File: src/rtl/vga_pkg.sv
// Shared types and constants for the VGA rectangle overlay blocks.
package vga_pkg;

    // Width of a colour code understood by vga_colour.
    localparam int COLOUR_W = 5;

    // Coordinates are stored at this fixed width inside a rectangle record.
    // Narrower pixel coordinates are zero-extended, so COORD_W of any user
    // must not exceed this value.
    localparam int RECT_COORD_W = 16;

    // Draw mode of one rectangle slot.
    typedef enum logic [1:0] {
        MODE_SOLID = 2'b00,
        MODE_DASH  = 2'b01,
        MODE_FILL  = 2'b10,
        MODE_OFF   = 2'b11
    } rect_mode_e;

    // One programmable rectangle: (x0,y0) top-left, (x1,y1) bottom-right.
    typedef struct packed {
        logic [RECT_COORD_W-1:0] x0;
        logic [RECT_COORD_W-1:0] x1;
        logic [RECT_COORD_W-1:0] y0;
        logic [RECT_COORD_W-1:0] y1;
        logic [COLOUR_W-1:0]     colour;
        rect_mode_e              mode;
    } rect_t;

    // Value every slot takes after reset: switched off, all fields zero.
    localparam rect_t RECT_RESET = '{
        x0:     '0,
        x1:     '0,
        y0:     '0,
        y1:     '0,
        colour: '0,
        mode:   MODE_OFF
    };

endpackage

File: src/rtl/vga_colour.sv
// Colour-code to RGB lookup used on the overlay path.
// Code 0 is transparent (c_mask_o=0). Codes 1..15 are the eight RGB corner
// colours, full intensity for 1..7 and half intensity for 8..15 (bit 3 set).
// Codes 16..31 are a 16-step grey ramp.
module vga_colour
    import vga_pkg::*;
(
    input  logic [COLOUR_W-1:0] code_i,
    output logic [7:0]          r_o,
    output logic [7:0]          g_o,
    output logic [7:0]          b_o,
    output logic                c_mask_o
);

    logic [7:0] level;

    // Decode the colour code into channel intensities and an opacity flag.
    always_comb begin
        level    = code_i[3] ? 8'h80 : 8'hFF;
        c_mask_o = (code_i != '0);
        r_o      = 8'h00;
        g_o      = 8'h00;
        b_o      = 8'h00;
        if (code_i[4]) begin
            r_o = {code_i[3:0], code_i[3:0]};
            g_o = {code_i[3:0], code_i[3:0]};
            b_o = {code_i[3:0], code_i[3:0]};
        end else begin
            r_o = code_i[0] ? level : 8'h00;
            g_o = code_i[1] ? level : 8'h00;
            b_o = code_i[2] ? level : 8'h00;
        end
    end

endmodule

File: src/rtl/vga_rect_hit.sv
// Combinational hit test of one pixel against one rectangle slot.
// Compares are unsigned; an inverted extent (x0>x1 or y0>y1) never hits.
module vga_rect_hit
    import vga_pkg::*;
#(
    parameter int DASH_LOG2 = 2
) (
    input  rect_t                   rect_i,
    input  logic [RECT_COORD_W-1:0] x_i,
    input  logic [RECT_COORD_W-1:0] y_i,
    output logic                    hit_o
);

    logic inRect;
    logic onHoriz;
    logic onVert;
    logic onEdge;
    logic dashXBit;
    logic dashYBit;
    logic dashOn;

    // The dash phase only needs one bit of each offset from the top-left
    // corner; the low bits of a difference are the same at any modulus.
    assign dashXBit = 1'((x_i - rect_i.x0) >> DASH_LOG2);
    assign dashYBit = 1'((y_i - rect_i.y0) >> DASH_LOG2);

    // Geometry test, then mode selection.
    always_comb begin
        inRect  = (x_i >= rect_i.x0) && (x_i <= rect_i.x1) &&
                  (y_i >= rect_i.y0) && (y_i <= rect_i.y1);
        onHoriz = (y_i == rect_i.y0) || (y_i == rect_i.y1);
        onVert  = (x_i == rect_i.x0) || (x_i == rect_i.x1);
        onEdge  = inRect && (onHoriz || onVert);
        dashOn  = onHoriz ? ~dashXBit : ~dashYBit;
        hit_o   = 1'b0;
        case (rect_i.mode)
            MODE_SOLID: hit_o = onEdge;
            MODE_DASH:  hit_o = onEdge && dashOn;
            MODE_FILL:  hit_o = inRect;
            default:    hit_o = 1'b0;
        endcase
    end

endmodule

File: src/rtl/vga_rect_multi.sv
// Multi-rectangle overlay generator. Rectangles are written into a pending
// bank and copied to the active bank at frame start, so a frame never shows a
// half-updated set. Output is two clocks behind xin/yin with a valid flag.
module vga_rect_multi
    import vga_pkg::*;
#(
    parameter  int NUM_RECTS = 4,
    parameter  int COORD_W   = 10,
    parameter  int DASH_LOG2 = 2,
    localparam int IDX_W     = (NUM_RECTS > 1) ? $clog2(NUM_RECTS) : 1
) (
    input  logic                clk,
    input  logic                rst,
    input  logic [COORD_W-1:0]  xin,
    input  logic [COORD_W-1:0]  yin,
    input  logic                frame_start,
    input  logic                wr_en,
    input  logic [IDX_W-1:0]    wr_idx,
    input  logic [COORD_W-1:0]  wr_x0,
    input  logic [COORD_W-1:0]  wr_x1,
    input  logic [COORD_W-1:0]  wr_y0,
    input  logic [COORD_W-1:0]  wr_y1,
    input  logic [COLOUR_W-1:0] wr_colour,
    input  logic [1:0]          wr_mode,
    output logic                commit_pending,
    output logic [7:0]          out_r,
    output logic [7:0]          out_g,
    output logic [7:0]          out_b,
    output logic                out_valid
);

    rect_t                   pendingBank_q [NUM_RECTS];
    rect_t                   activeBank_q  [NUM_RECTS];
    logic                    commitPending_q;

    rect_t                   wrRect;
    logic                    wrIdxOk;

    logic [RECT_COORD_W-1:0] xExt;
    logic [RECT_COORD_W-1:0] yExt;
    logic [NUM_RECTS-1:0]    hitVec;

    logic                    hitAny_d;
    logic [COLOUR_W-1:0]     hitColour_d;
    logic                    hitAny_q;
    logic [COLOUR_W-1:0]     hitColour_q;

    logic [7:0]              palR;
    logic [7:0]              palG;
    logic [7:0]              palB;
    logic                    palMask;
    logic                    pixelOn;

    logic                    outValid_q;
    logic [7:0]              outR_q;
    logic [7:0]              outG_q;
    logic [7:0]              outB_q;

    assign xExt = RECT_COORD_W'(xin);
    assign yExt = RECT_COORD_W'(yin);

    // Assemble the record being written; out-of-range slots are dropped.
    always_comb begin
        wrRect        = RECT_RESET;
        wrRect.x0     = RECT_COORD_W'(wr_x0);
        wrRect.x1     = RECT_COORD_W'(wr_x1);
        wrRect.y0     = RECT_COORD_W'(wr_y0);
        wrRect.y1     = RECT_COORD_W'(wr_y1);
        wrRect.colour = wr_colour;
        wrRect.mode   = rect_mode_e'(wr_mode);
        wrIdxOk       = (32'(wr_idx) < NUM_RECTS);
    end

    // Pending/active banks. A commit reads the pending registers before this
    // edge's write lands, so a same-cycle write waits for the next commit and
    // keeps commit_pending set.
    always_ff @(posedge clk) begin
        if (rst) begin
            for (int i = 0; i < NUM_RECTS; i++) begin
                pendingBank_q[i] <= RECT_RESET;
                activeBank_q[i]  <= RECT_RESET;
            end
            commitPending_q <= 1'b0;
        end else begin
            if (frame_start) begin
                for (int i = 0; i < NUM_RECTS; i++) begin
                    activeBank_q[i] <= pendingBank_q[i];
                end
            end
            if (wr_en && wrIdxOk) begin
                pendingBank_q[wr_idx] <= wrRect;
                commitPending_q       <= 1'b1;
            end else if (frame_start) begin
                commitPending_q <= 1'b0;
            end
        end
    end

    assign commit_pending = commitPending_q;

    // One hit tester per active slot.
    for (genvar g = 0; g < NUM_RECTS; g++) begin : gen_hit
        vga_rect_hit #(
            .DASH_LOG2 (DASH_LOG2)
        ) u_hit (
            .rect_i (activeBank_q[g]),
            .x_i    (xExt),
            .y_i    (yExt),
            .hit_o  (hitVec[g])
        );
    end

    // Priority select: scanning from the top slot down leaves the lowest
    // hitting index as the winner.
    always_comb begin
        hitAny_d    = 1'b0;
        hitColour_d = '0;
        for (int i = NUM_RECTS - 1; i >= 0; i--) begin
            if (hitVec[i]) begin
                hitAny_d    = 1'b1;
                hitColour_d = activeBank_q[i].colour;
            end
        end
    end

    // Stage 1: register the hit flag and winning colour code.
    always_ff @(posedge clk) begin
        if (rst) begin
            hitAny_q    <= 1'b0;
            hitColour_q <= '0;
        end else begin
            hitAny_q    <= hitAny_d;
            hitColour_q <= hitColour_d;
        end
    end

    vga_colour u_colour (
        .code_i   (hitColour_q),
        .r_o      (palR),
        .g_o      (palG),
        .b_o      (palB),
        .c_mask_o (palMask)
    );

    assign pixelOn = hitAny_q && palMask;

    // Stage 2: register the final pixel; colour is forced to zero when the
    // overlay has nothing opaque to show.
    always_ff @(posedge clk) begin
        if (rst) begin
            outValid_q <= 1'b0;
            outR_q     <= 8'h00;
            outG_q     <= 8'h00;
            outB_q     <= 8'h00;
        end else begin
            outValid_q <= pixelOn;
            outR_q     <= pixelOn ? palR : 8'h00;
            outG_q     <= pixelOn ? palG : 8'h00;
            outB_q     <= pixelOn ? palB : 8'h00;
        end
    end

    assign out_valid = outValid_q;
    assign out_r     = outR_q;
    assign out_g     = outG_q;
    assign out_b     = outB_q;

endmodule

File: config.mk
export PLATFORM = asap7
export DESIGN_NAME = vga_rect_multi
export DESIGN_NICKNAME = d
export VERILOG_FILES = /design/src/rtl/vga_pkg.sv /design/src/rtl/vga_colour.sv /design/src/rtl/vga_rect_hit.sv /design/src/rtl/vga_rect_multi.sv
export SDC_FILE = /design/constraint.sdc
export NUM_CORES = 1
export LEC_CHECK = 0
export BUFFER_PORTS_ARGS = -buffer_cell BUFx2_ASAP7_75t_R
export CORE_MARGIN = 1.5
export CORE_UTILIZATION = 56
export CORNER = TC
export CTS_CLUSTER_SIZE = 24
export DETAILED_ROUTE_END_ITERATION = 10
export PLACE_DENSITY = 0.74
export SLEW_MARGIN = 0
export SYNTH_ARGS = -nofsm -noshare
export SYNTH_HDL_FRONTEND = slang
export SYNTH_HIERARCHICAL = 1
export SYNTH_MINIMUM_KEEP_SIZE = 0
export SYNTH_SLANG_ARGS = --single-unit
File: constraint.sdc
# times in ps, capacitances in fF
create_clock -name clk -period 467 [get_ports clk]
set_clock_uncertainty 10 [all_clocks]
set_input_delay 93.4 -clock clk [delete_from_list [all_inputs] [get_ports clk]]
set_output_delay 93.4 -clock clk [all_outputs]
set_load 5 [all_outputs]
==> results.cfg, run 1 <==
[min_path]
worstHoldPathType = in2reg

[logic_synthesis]
synth_seq_area_share_pct = 33.87
yosys_register_bits = 408
synthCells = 2819
syn_area_per_cell_um2 = 0.1246
yosysTopAreaCellShare_pct = 33.87
synth_area_leaders = DFFHQNx1 (34%), OA211x2 (8.5%), XNOR2x2 (8.2%), INVx1 (6.4%), NAND2x1 (5.4%)
ys.warnings.count = 37
netlist_top_cells_count = INVx1 (514), DFFHQNx1 (408), OA211x2 (256), NAND2x1 (218), AO21x1 (203)
synth-main-ff-cell = DFFHQNx1
synth_most_common_cell = INVx1
async_reset_ff_share_pct = 0
ys_types = 46
syn_area_um2 = 351.2
synth_top_cell_by_area = DFFHQNx1

[critical_path]
critPathMaxFanout = 6
critical_path.endpoint_type = flop
arrival_ps = 469
path_class = reg2reg
start_kind = flop
critPathRequiredTime_ps = 537

[clocking]
root_buffer = BUFx8
cts_tree = done
cts_setup_buffers = 0
ctsHoldBuffers = 0
numCtsBuffers = 23
clkTransAtPathRegs_ps = 18
clock_latency_ps = 97
cts_resized = 0
cts_buffer_depth = 3
htreeDepth = 1
clock-sinks = 408

[die]
die_area_um2 = 786.4
core_um2 = 621.1
rows = 92
die-width_um = 28.04
die_y_um = 28.04
start_util_pct = 56.55
pin_count = 99

[routing]
firstDrtPassIters = 5
vias = 25720
dr.first_iter.drc_count = 721
m4_wirelength_um = 862
drc = 0
antenna_left = 0
m3_length_um = 4145
routed_wirelength_um = 7996
wl_per_cell_um = 2.331
wl_m2_um = 2788
avgViaCountPerCell = 7.497

[pwr]
p_per_area_nw_per_um2 = 6212
power.leakage_uw = 0.3288
irDropWorstVdd_uv = 3133

[sta]
hold_viol = 0
fin_crit_sh_pct = 85.36
maxSlewHeadroom_pct = 26.12
fmax_mhz = 2509
setup_violations = 0
fin_setup_tns_ps = 0
worst_slew_pin_slew_ps = 236.4
rsz0062_at_grt = no
slew_violations = 0
min_period_ps = 398.6

[place]
place_area_um2 = 373.8
port-buffer-count = 98
place_congestion = 0.6021
place_inst = 3393
dp_hpwl_um = 5719

[finish]
regArea_um2 = 119.0
stdcell_area_um2 = 383.3
drive_gt1_share_pct = 27.53
diodes = 0
layout.nets = 3307
final_core_util_pct = 61.71
fin_cells = 3431
multi_input_comb_area_um2 = 193.7
area_growth_pct = 9.120
fill_cells = 3289

[global_routing]
grt_pass1_vias = 22820
track_usage_pct = 11.81
grt_max_degree = 121
grt_overflow_total = 0
grt_pass1_wl_um = 12100

[flow_run]
max_cap_viol_count = 0

[status]
status = complete, no violations
layer usage:
layer / vias to the layer above / share of wire [%] / GRT usage, %
M1: 10020 / - / -
M2: 14000 / 35 / 26.53
M3: 1559 / 52 / 26.03
M4: 137 / 11 / 2.386
M5: 2 / 2.5 / 1.884
M6: 2 / 0 / 0
M7: - / 0.013 / 0
power breakdown:
group | internal, uW | switching [uW]
clock network | 401 | 366
logic | 231 | 260
registers | 1100 | 26.4
path summary, 6_finish.rpt:
| check | from | end | slack (ps) | cells after the start |
|---|---|---|---|---|
| max reg2reg | activeBank_q[0][48]$_SDFFCE_PN0P_ | hitAny_q$_SDFF_PP0_ | 68 | 11 |
| min reg2reg | pendingBank_q[3][1]$_DFFE_PP_ | pendingBank_q[3][1]$_DFFE_PP_ | 42 | 1 |
| max | activeBank_q[0][48]$_SDFFCE_PN0P_ | hitAny_q$_SDFF_PP0_ | 68 | 11 |
| min | wr_mode[0] | pendingBank_q[3][0]$_DFFE_PP_ | 20 | 3 |
logic make-up (layout without fill, tap and decap cells):
group	after synthesis	in the layout	synth area share, %
flip-flops	408	408	33.87
adder cells (fa/ha/maj)	44	44	1.644
other	1	412	0.01245
XOR/XNOR	216	216	10.01
AO/OA/AOI/OAI	722	722	23.55
AND/OR/NAND/NOR	720	720	19.93
buffers and inverters	708	725	10.98
cell type report:
class | instances | share of cell area (%)
multi-input cells | 1702 | 50.53
inverters | 518 | 5.954
clock inverters | 5 | 0.1674
tie cells | 412 | 4.702
clock buffers | 33 | 2.305
flip-flops and latches | 408 | 31.04
well taps | 184 | 1.400
repair buffers | 169 | 3.899
worst max-delay path, stage by stage, from the launching register on:
cell      delay (ps)
DFFHQNx1          51
INVx1             19
INVx1             19
OA211x2           33
AND5x2            46
AND3x1            36
OA22x2            26
OA221x2           21
AND4x2            40
OR2x2             35
OR3x1             23
AND2x2            20
metrics by stage:
stage / total power, uW / setup slack [ps] / hold WS (ps)
2_1_floorplan: 1565 / 47.83 / 39.64
3_3_place_gp: 1632 / -15.20 / 41.35
3_5_place_dp: 1638 / -16.01 / 41.98
4_1_cts: 2374 / 70.74 / 16.23
5_1_grt: 2431 / 60.99 / 15.64
6_report: 2381 / 68.35 / 20.22
flip-flops by register name, summed over array words and instances, names as in the netlist:
signal / flops
activeBank_q: 188
pendingBank_q: 188
out_b: 8
out_g: 8
out_r: 8
hitColour_q: 5
commit_pending: 1
hitAny_q: 1
out_valid: 1
cell usage in the layout, fill, tap and decap left out, types with 12 or more instances in the layout:
cell,count
AND2x2,63
AND3x1,37
AND4x1,75
AND5x1,98
AO21x1,203
AO221x1,16
AO22x1,30
AOI21x1,15
AOI221x1,12
AOI22x1,32
BUFx16f,20
BUFx2,97
BUFx3,53
BUFx6f,15
DFFHQNx1,408
INVx1,514
MAJx2,44
NAND2x1,218
NOR2x1,136
OA211x2,256
OA21x2,90
OAI21x1,14
OAI22x1,20
OR5x1,52
TIELOx1,412
XNOR2x1,36
XNOR2x2,180
(Power assumes the default switching activity.)
==> run 2, diff against run 1 <==
--- a/config.mk
+++ b/config.mk
@@ -7,11 +7,12 @@
 export LEC_CHECK = 0
 export BUFFER_PORTS_ARGS = -buffer_cell BUFx2_ASAP7_75t_R
 export CORE_MARGIN = 1.5
-export CORE_UTILIZATION = 56
+export CORE_UTILIZATION = 25
 export CORNER = TC
+export CTS_BUF_LIST = BUFx4_ASAP7_75t_R BUFx8_ASAP7_75t_R
 export CTS_CLUSTER_SIZE = 24
 export DETAILED_ROUTE_END_ITERATION = 10
-export PLACE_DENSITY = 0.74
+export PLACE_DENSITY = 0.4
 export SLEW_MARGIN = 0
 export SYNTH_ARGS = -nofsm -noshare
 export SYNTH_HDL_FRONTEND = slang
==> run 2 against run 1 <==
Compared with the run above: sequential share of layout area shrank 0.98 points; worst setup slack lost 16 ps; count of clock-buffer cells in the layout grew 48; clock power grew 24%; final cell count grew 7.2%; via count shrank 1.3%; global-route usage shrank 4.8 points; register-to-register slack lost 16 ps; maximum frequency shrank 3.8%; wire length grew 24%; critical endpoint unchanged; sequential cell count is the same.
==> results.cfg, run 2 (synthesis results as in run 1) <==
[die]
die_y_um = 40.48
die_area_um2 = 1639
core_um2 = 1394
pin_count = 99
rows = 138
die-width_um = 40.48
start_util_pct = 25.19

[clocking]
cts_buffer_depth = 3
clock_latency_ps = 97
htreeDepth = 2
root_buffer = BUFx8
ctsHoldBuffers = 0
cts_setup_buffers = 0
clock-sinks = 408
numCtsBuffers = 56
cts_resized = 0
clkTransAtPathRegs_ps = 15
cts_tree = done

[min_path]
worstHoldPathType = in2reg

[sta]
slew_violations = 0
fmax_mhz = 2414
setup_violations = 0
fin_setup_tns_ps = 0
rsz0062_at_grt = no
fin_crit_sh_pct = 88.72
hold_viol = 0
maxSlewHeadroom_pct = 33.34
min_period_ps = 414.3
worst_slew_pin_slew_ps = 213.3

[finish]
layout.nets = 3369
drive_gt1_share_pct = 29.36
final_cell_mix = INVx1 (514), TIELOx1 (412), DFFHQNx1 (408), OA211x2 (256), NAND2x1 (218)
stdcell_area_um2 = 395.7
area_growth_pct = 12.66
reg.largest.list = activeBank_q: 188 flops, pendingBank_q: 188 flops
diodes = 0
fill_cells = 6609
mostFrequentLayoutCell = INVx1

[routing]
dr.first_iter.drc_count = 470
antenna_left = 0
routed_wirelength_um = 9938
vias = 25390
avgViaCountPerCell = 6.904
firstDrtPassIters = 4
drc = 0
wl_per_cell_um = 2.703

[global_routing]
grt_pass1_vias = 21600
grt_max_degree = 81
grt_pass1_wl_um = 14030
track_usage_pct = 6.996
grt_overflow_total = 0

[critical_path]
cp_slowest_stage_delay_ps = 50
slowest_stage = DFFHQNx1
critPathMaxFanout = 6
critical_path.endpoint_type = flop
start_kind = flop
path_class = reg2reg
cp_cell_sequence = INVx1, XNOR2x1, OA211x2, OA211x2, AO32x2, AOI21x1, OA221x2, AND4x2, OR2x2, OR3x1, AND2x2
crit_top_cell = OA211x2
arrival_ps = 482
critPathRequiredTime_ps = 535

[place]
dp_hpwl_um = 7099
place_congestion = 0.5558
place_area_um2 = 381.3
port-buffer-count = 98

[pwr]
irDropWorstVdd_uv = 2563
p_per_area_nw_per_um2 = 6524
power.leakage_uw = 0.3371

[status]
status = complete, no violations

[flow_run]
max_cap_viol_count = 0
## run 2: stage by stage
step	power (uW)	cells	setup slack, ps	hold WS [ps]	utilization (%)
final	2581	3677	52.70	19.41	28.38
after global routing	2668	3677	35.27	7.624	28.38
after CTS	2598	3677	48.81	5.839	28.38
after detailed placement	1659	3584	-31.43	41.97	27.35
after global placement	1660	3584	-30.78	41.79	27.35
after floorplan	1565	3230	47.83	39.64	-
## run 2: final cells by class
class	instances	area (um^2)	area share [%]
Clock inverter	12	1.356	0.3427
Tap cell	346	10.09	2.550
Inverter	518	22.82	5.767
Multi-Input combinational cell	1702	193.7	48.94
Tie cell	412	18.02	4.554
Sequential cell	408	119.0	30.07
Timing Repair Buffer	198	17.77	4.492
Clock buffer	81	13.01	3.287
## run 2: where the power goes
group / internal [uW] / leakage (uW) / switching (uW)
combinational: 236 / 0.228 / 268
sequential: 1100 / 0.0910 / 26.0
clock: 539 / 0.0185 / 412
## run 2: worst max-delay path: cells and delay by family, from the launching register on
| kind | cells | cell delay (ps) |
|---|---|---|
| AO/OA/AOI/OAI | 5 | 164 |
| XOR/XNOR | 1 | 26 |
| buffers and inverters | 1 | 21 |
| flip-flops | 1 | 50 |
| AND/OR/NAND/NOR | 4 | 120 |
## run 2: layer usage
| layer | wire length [um] | global-route usage (%) | vias to the layer above |
|---|---|---|---|
| M7 | 0 | 0 | - |
| M6 | 0 | 0 | 0 |
| M5 | 225 | 1.292 | 2 |
| M4 | 575 | 1.676 | 162 |
| M3 | 4568 | 13.52 | 881 |
| M2 | 4568 | 17.57 | 14180 |
| M1 | - | - | 10160 |
## run 2: final timing paths
| path | startpoint | endpoint | slack [ps] | depth (start not counted) |
|---|---|---|---|---|
| setup reg to reg | activeBank_q[0][30]$_SDFFCE_PN0P_ | hitAny_q$_SDFF_PP0_ | 53 | 11 |
| setup / recovery | activeBank_q[0][30]$_SDFFCE_PN0P_ | hitAny_q$_SDFF_PP0_ | 53 | 11 |
| hold / removal | wr_mode[0] | pendingBank_q[3][0]$_DFFE_PP_ | 19 | 3 |
| hold reg to reg | pendingBank_q[3][0]$_DFFE_PP_ | pendingBank_q[3][0]$_DFFE_PP_ | 42 | 1 |
